`src/rtl/sm83_irq_ctl.sv`:
```
`default_nettype none
// +--------------------------------------------------------------------------+
// | sm83_irq_ctl : IF/IE interrupt flag/enable registers feeding the sm83     |
// |   core; optional level capture via SM83_IRQ_LEVEL_EN.  Rev 1.0            |
// +--------------------------------------------------------------------------+
module sm83_irq_ctl #(
  parameter int          WORD_SIZE = 8,
  parameter int          NUM_IRQS  = 5,
  parameter logic [15:0] IF_ADR    = 16'hff0f,
  parameter logic [15:0] IE_ADR    = 16'hffff
) (
  input  logic                 clk_i,
  input  logic                 reset_i,
  input  logic [NUM_IRQS-1:0]  req_i,
  input  logic [15:0]          adr_i,
  input  logic [WORD_SIZE-1:0] din_i,
  input  logic                 wr_i,
  input  logic                 rd_i,
  output logic [WORD_SIZE-1:0] dout_o,
  output logic                 dout_oe_o,
  output logic [WORD_SIZE-1:0] irq_o,
  input  logic [WORD_SIZE-1:0] iack_i,
  output logic                 pending_o
);

  logic [NUM_IRQS-1:0]  if_q, if_d, set_req;
  logic [WORD_SIZE-1:0] ie_q, ie_d;
  logic [WORD_SIZE-1:0] dout_q, dout_d, if_rdval;
  logic                 dout_oe_q, dout_oe_d;
  logic                 sel_if, sel_ie, wr_if, wr_ie;

  assign sel_if = (adr_i == IF_ADR);
  assign sel_ie = (adr_i == IE_ADR);
  assign wr_if  = wr_i & sel_if;
  assign wr_ie  = wr_i & sel_ie;

`ifdef SM83_IRQ_LEVEL_EN
  assign set_req = req_i;
`else
  // A held line only flags once; it must drop before it can request again.
  logic [NUM_IRQS-1:0] req_q;

  always_ff @(posedge clk_i) begin
    if (reset_i) req_q <= '0;
    else         req_q <= req_i;
  end

  assign set_req = req_i & ~req_q;
`endif

  generate
    if (NUM_IRQS < WORD_SIZE) begin : g_unused_iack
      logic unused_iack_hi;
      assign unused_iack_hi = ^iack_i[WORD_SIZE-1:NUM_IRQS];
    end
  endgenerate

  always_comb begin
    if_rdval                 = '1;
    if_rdval[NUM_IRQS-1:0]   = if_q;
    irq_o                    = '0;
    irq_o[NUM_IRQS-1:0]      = if_q & ie_q[NUM_IRQS-1:0];
    pending_o                = |irq_o;

    // New request edge beats acknowledge, which beats a CPU write.
    if_d = ((wr_if ? din_i[NUM_IRQS-1:0] : if_q) & ~iack_i[NUM_IRQS-1:0]) | set_req;
    ie_d = wr_ie ? din_i : ie_q;

    dout_d    = dout_q;
    dout_oe_d = 1'b0;
    if (rd_i && (sel_if || sel_ie)) begin
      dout_oe_d = 1'b1;
      dout_d    = sel_if ? if_rdval : ie_q;
    end
  end

  always_ff @(posedge clk_i) begin
    if (reset_i) begin
      if_q      <= '0;
      ie_q      <= '0;
      dout_q    <= '0;
      dout_oe_q <= 1'b0;
    end else begin
      if_q      <= if_d;
      ie_q      <= ie_d;
      dout_q    <= dout_d;
      dout_oe_q <= dout_oe_d;
    end
  end

  assign dout_o    = dout_q;
  assign dout_oe_o = dout_oe_q;

endmodule
`default_nettype wire

```
`config.mk`:
```
export PLATFORM = asap7
export DESIGN_NAME = sm83_irq_ctl
export DESIGN_NICKNAME = d
export VERILOG_FILES = /design/src/rtl/sm83_irq_ctl.sv
export SDC_FILE = /design/constraint.sdc
export NUM_CORES = 1
export LEC_CHECK = 0
export ABC_AREA = 1
export BUFFER_PORTS_ARGS = -buffer_cell BUFx4_ASAP7_75t_R
export CAP_MARGIN = 20
export CORE_UTILIZATION = 24
export CORNER = BC
export CTS_BUF_LIST = BUFx16f_ASAP7_75t_R
export CTS_CLUSTER_DIAMETER = 15
export DETAILED_ROUTE_END_ITERATION = 8
export PLACE_DENSITY_LB_ADDON = 0.2
export SYNTH_ARGS = -nofsm -noshare
export SYNTH_HDL_FRONTEND = slang
export SYNTH_SLANG_ARGS = --single-unit
```
`constraint.sdc`:
```
# times in ps, capacitances in fF
create_clock -name clk_i -period 290 [get_ports clk_i]
set_input_delay 43.5 -clock clk_i [delete_from_list [all_inputs] [get_ports clk_i]]
set_output_delay 43.5 -clock clk_i [all_outputs]
set_load 2 [all_outputs]
```
==> results of run 1 <==
## worst paths after layout
check | startpoint | endpoint | cells past startpoint
setup / recovery | if_q[4] | pending_o | 3
hold / removal | reset_i | dout_oe_o | 2
setup reg to reg | ie_q[4] | dout_o[4] | 5
hold reg to reg | ie_q[6] | ie_q[6] | 1
## power breakdown
part / switching, mW / internal [mW]
Sequential: 0.00313 / 0.144
Clock: 0.0537 / 0.0958
Combinational: 0.0230 / 0.0238
Total: 0.0798 / 0.264
## layer usage
layer,vias to the layer above,GRT usage,part of all wire
M1,669,-,-
M2,710,0.0921,0.44
M3,67,0.0616,0.39
M4,38,0.0122,0.064
M5,0,0.0240,0.098
M6,0,0,0
M7,-,0,0
## sequential cells by signal, indices dropped and copies added (netlist names)
signal     count
if_q           5
dout_oe_o      1
dout_o         8
req_q          5
ie_q           8
## cell type report
type	count	share of cell area
clock buffer	3	0.0299
clock inverter	1	0.00181
inverter	22	0.0303
multi-input combinational	126	0.455
sequential	27	0.244
tap	74	0.0670
tie	3	0.00407
timing repair buffer	53	0.167
## per-stage QoR
stage	util	instance area, um2	power (mW)
after detailed placement	0.311	31.2	0.198
after CTS	0.321	32.2	0.346
after global routing	0.321	32.2	0.352
after global placement	0.311	31.2	0.198
final	0.321	32.2	0.343
after floorplan	-	24.6	0.175
## cell usage in the layout, fill, tap and decap left out
| master | count |
|---|---|
| BUFx4 | 52 |
| OAI21x1 | 37 |
| DFFHQNx1 | 27 |
| INVx1 | 21 |
| NOR2x2 | 20 |
| NAND2x1 | 18 |
| NOR2x1 | 16 |
| NAND2x2 | 10 |
| AOI21x1 | 9 |
| AND2x2 | 9 |
| AND2x4 | 4 |
| TIELOx1 | 3 |
| BUFx16f | 3 |
| INVx2 | 2 |
| OR5x1 | 1 |
| NAND3x1 | 1 |
| NAND3x2 | 1 |
| BUFx3 | 1 |
## cell families after synthesis
family,Yosys count
DFF,27
and+or+nand+nor,80
buffers and inverters,30
other,1
AOI/OAI and AO/OA,46
==> results.toml, run 1 <==
[detailed_routing]
m4_wirelength_from_detailed_routing_um = 27
wl_um = 419
detail_route.iter0.violations = 8
avgViaCountPerCell = 4.80
post_detailed_route_wirelength_per_cell_um = 1.36
num_vias = 1484
wirelength_m2_um = 185
detail_route.first_pass.iterations = 2
detail_route_antenna_nets = 0
post-route-drc-count = 0
m3_wl_post_dr_um = 165

[setup_path]
startpoint_type = "flop"
critical_path_peak_fanout = 3
critPathCaptureType = "primary output"
criticalPathCategory = "reg -> out"
path_cells = "NOR2x1 -> OR5x1 -> BUFx4"
cp_slowest_stage_delay_ps = 46
cpMaxStageDelayCell = "DFFHQNx1"
critPathArrivalTime_ps = 144
r2r_setup_slack_ps = 186
buffering_stage_count_on_the_worst_path_with_inverters_included = 1
crit_path_leading_delay_family = "simple AND/OR/NAND/NOR gates"
cp.required_ps = 247

[clocking]
clock_tree.buffer_depth = 2
cts_root_buf = "BUFx16f"
cts_inserted_buffers = 3
htree_num_levels = 1
clkSlewWorstSetupHoldPaths_ps = 10
clock_sink_count = 27
cts_tree = "built"
clk-insertion-delay-late_ps = 30
holdBufCountCts = 0
cts_setup_buffers = 0
postCtsResizedCells = 0

[place]
dp_slack_ps = 92.4
place_hpwl_um = 377
dp.cells = 305
portBuffers = 52
place_congestion = 0.491

[final_layout]
count_of_inserted_antenna_diode_cells = 0
synthToLayoutAreaGrowth_pct = 31.6
fill_cells = 497
area_taken_by_flip_flops_and_latches_um2 = 7.87
drive_gt1_frac = 0.434
nNetsFinal = 277
multi_input_area_um2 = 14.7
finalNonFillerCells = 309

[sta]
fin_crit_ps = 188
layout_setup_ws_ps = 102
max_clock_skew_ps = 0.637
finalHoldViolations = 0
fin_tns_setup_ps = 0
measured_slew_at_the_worst_slew_check_pin_ps = 74.9
rsz0062_at_grt = "false"
max_clock_freq_ghz = 5.33
slew-limit-headroom = 0.766
fin_crit_sh = 0.647
final_setup_violation_count = 0
final_max_slew_viol_count = 0
hold-worst-slack_ps = 31.9

[pwr]
static-leakage-power_nw = 19.7
vdd_ir_drop_max_mv = 3.29
cellPowerDensity_nw_per_um2 = 10700

[global_routing]
wire_length_of_the_first_global_routing_pass_um = 723
grt_pass1_vias = 1567
global_route_usage_over_all_layers = 0.0381
maximum_number_of_pins_on_one_net_before_global_route_repair = 17
gr-total-overflow = 0

[yosys]
netlist_area_um2 = 24.5
synth.yosys.seq_area_share = 0.322
ys_seq_elements = 27
synth.lib_cells_used.distinct = 19
syn-mean-instance-area_um2 = 0.133
synth_cells = 184
ys_top_cells_by_area = "DFFHQNx1, OAI21x1, NOR2x2, NAND2x1, NAND2x2"
leading_register_cell_type_out_of_synthesis = "DFFHQNx1"
yosys.area.top_type_share = 0.322
yosys.cell_count.top_type = "OAI21x1"
ys.warnings.count = 1
asyncSetResetFlopFracSynth = 0
post_synth_xor_area_fraction = 0
share_of_the_synthesized_area_in_compound_gates_ao_oa_aoi_oai = 0.219
synth_simple_gate_area_share = 0.379
largest_family_of_logic_cells_by_synthesized_area = "simple AND/OR/NAND/NOR gates"
synth_largest_area_cell = "DFFHQNx1"
synth_common_cells = "OAI21x1, DFFHQNx1, INVx1"
post_synth_fa_ha_maj_area_fraction = 0

[die]
ioPinCount = 59
core-area_um2 = 100
fp.dieArea_um2 = 146
start_util = 0.244
row_count = 37
die_w_um = 12.1
die_height_um = 12.1

[run]
drv_cap = 0

[run_status]
status = "finished, final reports clean"

[min_path]
worst_hold_path_type = "in -> reg"
Power figures use the tool's default switching activity.
==> run 2, diff against run 1 <==
Clock period 290 ps to 180 ps, I/O delays scaled along.
==> run 2 against run 1 <==
  * Combinational power increased by 62%
  * Clock power up 57%
  * Non-clock buffer count up 4
  * Utilization grew 0.45 points
  * First-iteration DRC count rose by 140%
==> results.toml, run 2 (synthesis results as in run 1) <==
[run_status]
status = "finished, final reports clean"

[final_layout]
drive_gt1_frac = 0.439
nNetsFinal = 281
layout.cells.most_common = "BUFx4"
most_frequent_cells_in_the_layout = "BUFx4, OAI21x1, DFFHQNx1, INVx1, NOR2x2"
count_of_inserted_antenna_diode_cells = 0
synthToLayoutAreaGrowth_pct = 33.4
final_cell_area_um2 = 32.7

[setup_path]
cpMaxStageDelayCell = "DFFHQNx1"
r2r_end = "dout_o[0]"
r2r_setup_slack_ps = 74
path_cells = "NOR2x1 -> OR5x1 -> BUFx4"
critical_path_peak_fanout = 3
cp_slowest_stage_delay_ps = 47
startpoint_type = "flop"
cp.required_ps = 153
criticalPathCategory = "reg -> out"
r2r_cells = 5
critPathCaptureType = "primary output"
critPathArrivalTime_ps = 143
crit-reg2reg-launch = "ie_q[0]"

[sta]
fin_tns_setup_ps = 0
max_clock_skew_ps = 1.88
max_clock_freq_ghz = 5.87
final_max_slew_viol_count = 0
final_setup_violation_count = 0
slew-limit-headroom = 0.794
rsz0062_at_grt = "false"
finalHoldViolations = 0
fin_crit_ps = 170
measured_slew_at_the_worst_slew_check_pin_ps = 65.9
fin_crit_sh = 0.946

[global_routing]
maximum_number_of_pins_on_one_net_before_global_route_repair = 17
wire_length_of_the_first_global_routing_pass_um = 739
gr-total-overflow = 0
global_route_usage_over_all_layers = 0.0391
grt_pass1_vias = 1614

[clocking]
clkSlewWorstSetupHoldPaths_ps = 9
cts_setup_buffers = 0
htree_num_levels = 1
cts_inserted_buffers = 3
cts_tree = "built"
postCtsResizedCells = 0
holdBufCountCts = 0
cts_root_buf = "BUFx16f"
clock_tree.buffer_depth = 2
clock_sink_count = 27
clk-insertion-delay-late_ps = 29

[pwr]
static-leakage-power_nw = 20.5
cellPowerDensity_nw_per_um2 = 16800
vdd_ir_drop_max_mv = 5.47

[die]
die_w_um = 12.1
core-area_um2 = 100
row_count = 37
start_util = 0.244
ioPinCount = 59
die_height_um = 12.1
fp.dieArea_um2 = 146

[place]
place_hpwl_um = 382
place_congestion = 0.490
post_dp_cell_area_um2 = 31.7
portBuffers = 52

[min_path]
min_delay_path_depth = 2
min_to = "dout_oe_o"
hold_start = "reset_i"
worst_hold_path_type = "in -> reg"

[detailed_routing]
wl_um = 422
m4_wirelength_from_detailed_routing_um = 26
post-route-drc-count = 0
wirelength_m2_um = 179
num_vias = 1522
detail_route.iter0.violations = 19
detail_route.first_pass.iterations = 2
post_detailed_route_wirelength_per_cell_um = 1.35
m3_wl_post_dr_um = 175
avgViaCountPerCell = 4.86
detail_route_antenna_nets = 0

[run]
drv_cap = 0
run 2: layout make-up:
cell class	count	area (um2)
fillers	522	67.7
multi-input cells	126	14.7
tie cells	3	0.131
inverters	22	0.977
flip-flops and latches	27	7.87
clock inverters	1	0.0437
repair buffers	57	5.86
well taps	74	2.16
clock buffers	3	0.962
run 2: worst max-delay path by stage:
| stage | start | to | slack [ps] | cells after the start |
|---|---|---|---|---|
| 3_3_place_gp | adr_i[1] | dout_o[3] | 8 | 8 |
| 5_1_grt | if_q[4] | pending_o | 4 | 3 |
| 3_5_place_dp | adr_i[1] | dout_o[3] | 8 | 8 |
| 2_1_floorplan | adr_i[13] | dout_o[7] | 36 | 8 |
| 6_report | if_q[2] | pending_o | 10 | 3 |
| 4_1_cts | if_q[4] | pending_o | 8 | 3 |
run 2: routing by layer:
layer	global-route usage	vias to the layer above	part of all wire
M1	-	677	-
M2	0.0904	740	0.42
M3	0.0645	67	0.41
M4	0.0151	38	0.062
M5	0.0246	0	0.097
M6	0	0	0
M7	0	-	0
run 2: per-stage QoR:
step | worst slack, ps | hold WS [ps] | util | power, mW | cells
2_1_floorplan | 35.6 | 29.4 | - | 0.282 | 186
3_5_place_dp | 8.04 | 37.8 | 0.315 | 0.320 | 309
3_3_place_gp | 8.05 | 37.4 | 0.315 | 0.319 | 309
6_report | 9.71 | 16.0 | 0.325 | 0.549 | 313
5_1_grt | 3.54 | 14.3 | 0.325 | 0.565 | 313
4_1_cts | 7.60 | 15.0 | 0.325 | 0.555 | 313
run 2: report_power, final:
part	total (mW)	switching [mW]	internal, mW	leakage [nW]
registers	0.237	0.00508	0.232	4.40
logic	0.0757	0.0370	0.0386	15.1
clock network	0.236	0.0821	0.154	0.995
run 2: critical path, delay by kind of cell (launching register included):
kind / cells / cell delay [ps]
DFF: 1 / 47
and+or+nand+nor: 2 / 47
buffers and inverters: 1 / 20
==> run 3, diff against run 2 <==
Settings changed: MAX_ROUTING_LAYER from default to M5, RECOVER_POWER from default to 50.
==> run 3 against run 2 <==
  * Sequential power is essentially flat
  * Non-clock buffer count is the same
  * Combinational power shrank 1%
  * Register-to-register slack is essentially flat
  * Die area is the same
  * Design area shrank 1.2%
  * Total power is essentially flat
  * Sequential share of layout area grew 0.29 points
  * Flip-flop and latch count is the same
  * Largest cell class unchanged
==> results.toml, run 3 (synthesis results as in run 1) <==
[setup_path]
critPathCaptureType = "primary output"
criticalPathCategory = "reg -> out"
critPathArrivalTime_ps = 145
cpMaxStageDelayCell = "DFFHQNx1"
r2r_cells = 5
path_cells = "NOR2x1 -> OR5x1 -> BUFx4"
r2r_end = "dout_o[0]"
critical_path_peak_fanout = 3
r2r_setup_slack_ps = 75
startpoint_type = "flop"
crit-reg2reg-launch = "ie_q[0]"
cp_slowest_stage_delay_ps = 47
cp.required_ps = 153

[global_routing]
gr-total-overflow = 0
global_route_usage_over_all_layers = 0.0499
wire_length_of_the_first_global_routing_pass_um = 723
maximum_number_of_pins_on_one_net_before_global_route_repair = 17
grt_pass1_vias = 1605

[place]
dp.cells = 309
post_dp_cell_area_um2 = 31.7
portBuffers = 52
dp_slack_ps = 7.76
place_congestion = 0.501
place_hpwl_um = 381

[clocking]
cts_setup_buffers = 0
cts_inserted_buffers = 3
cts_tree = "built"
cts_root_buf = "BUFx16f"
htree_num_levels = 1
holdBufCountCts = 0
clock_tree.buffer_depth = 2
postCtsResizedCells = 0
clk-insertion-delay-late_ps = 30
clkSlewWorstSetupHoldPaths_ps = 11
clock_sink_count = 27

[final_layout]
most_frequent_cells_in_the_layout = "BUFx4, OAI21x1, DFFHQNx1, INVx1"
multi_input_area_um2 = 14.3
finalNonFillerCells = 313
fill_cells = 542
drive_gt1_frac = 0.427
layout.cells.most_common = "BUFx4"
final_cell_area_um2 = 32.3
fin_util = 0.322
area_taken_by_flip_flops_and_latches_um2 = 7.87
synthToLayoutAreaGrowth_pct = 31.8
count_of_inserted_antenna_diode_cells = 0
nNetsFinal = 281

[sta]
slew-limit-headroom = 0.618
final_max_slew_viol_count = 0
rsz0062_at_grt = "false"
layout_setup_ws_ps = 8.44
fin_tns_setup_ps = 0
final_setup_violation_count = 0
max_clock_skew_ps = 1.80
fin_crit_ps = 172
measured_slew_at_the_worst_slew_check_pin_ps = 122
max_clock_freq_ghz = 5.83
fin_crit_sh = 0.953
finalHoldViolations = 0
hold-worst-slack_ps = 15.4

[detailed_routing]
post-route-drc-count = 0
wl_um = 419
detail_route_antenna_nets = 0
avgViaCountPerCell = 4.83
detail_route.iter0.violations = 21
num_vias = 1513
m3_wl_post_dr_um = 174
wirelength_m2_um = 181
detail_route.first_pass.iterations = 3
post_detailed_route_wirelength_per_cell_um = 1.34
m4_wirelength_from_detailed_routing_um = 17

[min_path]
min_to = "req_q[1]"
worst_hold_path_type = "in -> reg"
hold_start = "req_i[1]"
min_delay_path_depth = 2

[die]
die_height_um = 12.1
die_w_um = 12.1
core-area_um2 = 100
row_count = 37
fp.dieArea_um2 = 146
ioPinCount = 59
start_util = 0.244

[pwr]
power.total_uw = 549
static-leakage-power_nw = 20.0
cellPowerDensity_nw_per_um2 = 17000
vdd_ir_drop_max_mv = 5.59

[run]
drv_cap = 0

[run_status]
status = "finished, final reports clean"
run 3: worst max-delay path by stage:
stage	startpoint	to	depth (start not counted)	slack, ps
finish	if_q[2]	pending_o	3	8
global route	if_q[2]	pending_o	3	3
CTS	if_q[4]	pending_o	3	8
detailed placement	adr_i[1]	dout_o[3]	8	8
global placement	adr_i[1]	dout_o[3]	8	8
floorplan	adr_i[13]	dout_o[7]	8	36
run 3: critical path, delay by kind of cell (launching register included):
family        cells  cell delay [ps]
simple gates      2               47
buf+inv           1               20
flops             1               47
run 3: power by group:
part           switching [mW]  total [mW]  internal, mW
Sequential            0.00506       0.237         0.232
Clock                  0.0833       0.237         0.154
Combinational          0.0364      0.0749        0.0386
run 3: cell type report:
class | instances | share of cell area
flip-flops and latches | 27 | 0.244
multi-input cells | 126 | 0.445
tie cells | 3 | 0.00407
well taps | 74 | 0.0669
clock inverters | 1 | 0.00136
clock buffers | 3 | 0.0298
inverters | 22 | 0.0303
repair buffers | 57 | 0.179
run 3: layer usage:
metal / track usage / vias to the layer above / part of all wire
M7: - / - / 0
M6: - / 0 / 0
M5: 0.0271 / 0 / 0.11
M4: 0.0100 / 38 / 0.041
M3: 0.0630 / 63 / 0.42
M2: 0.0907 / 734 / 0.43
M1: - / 678 / -
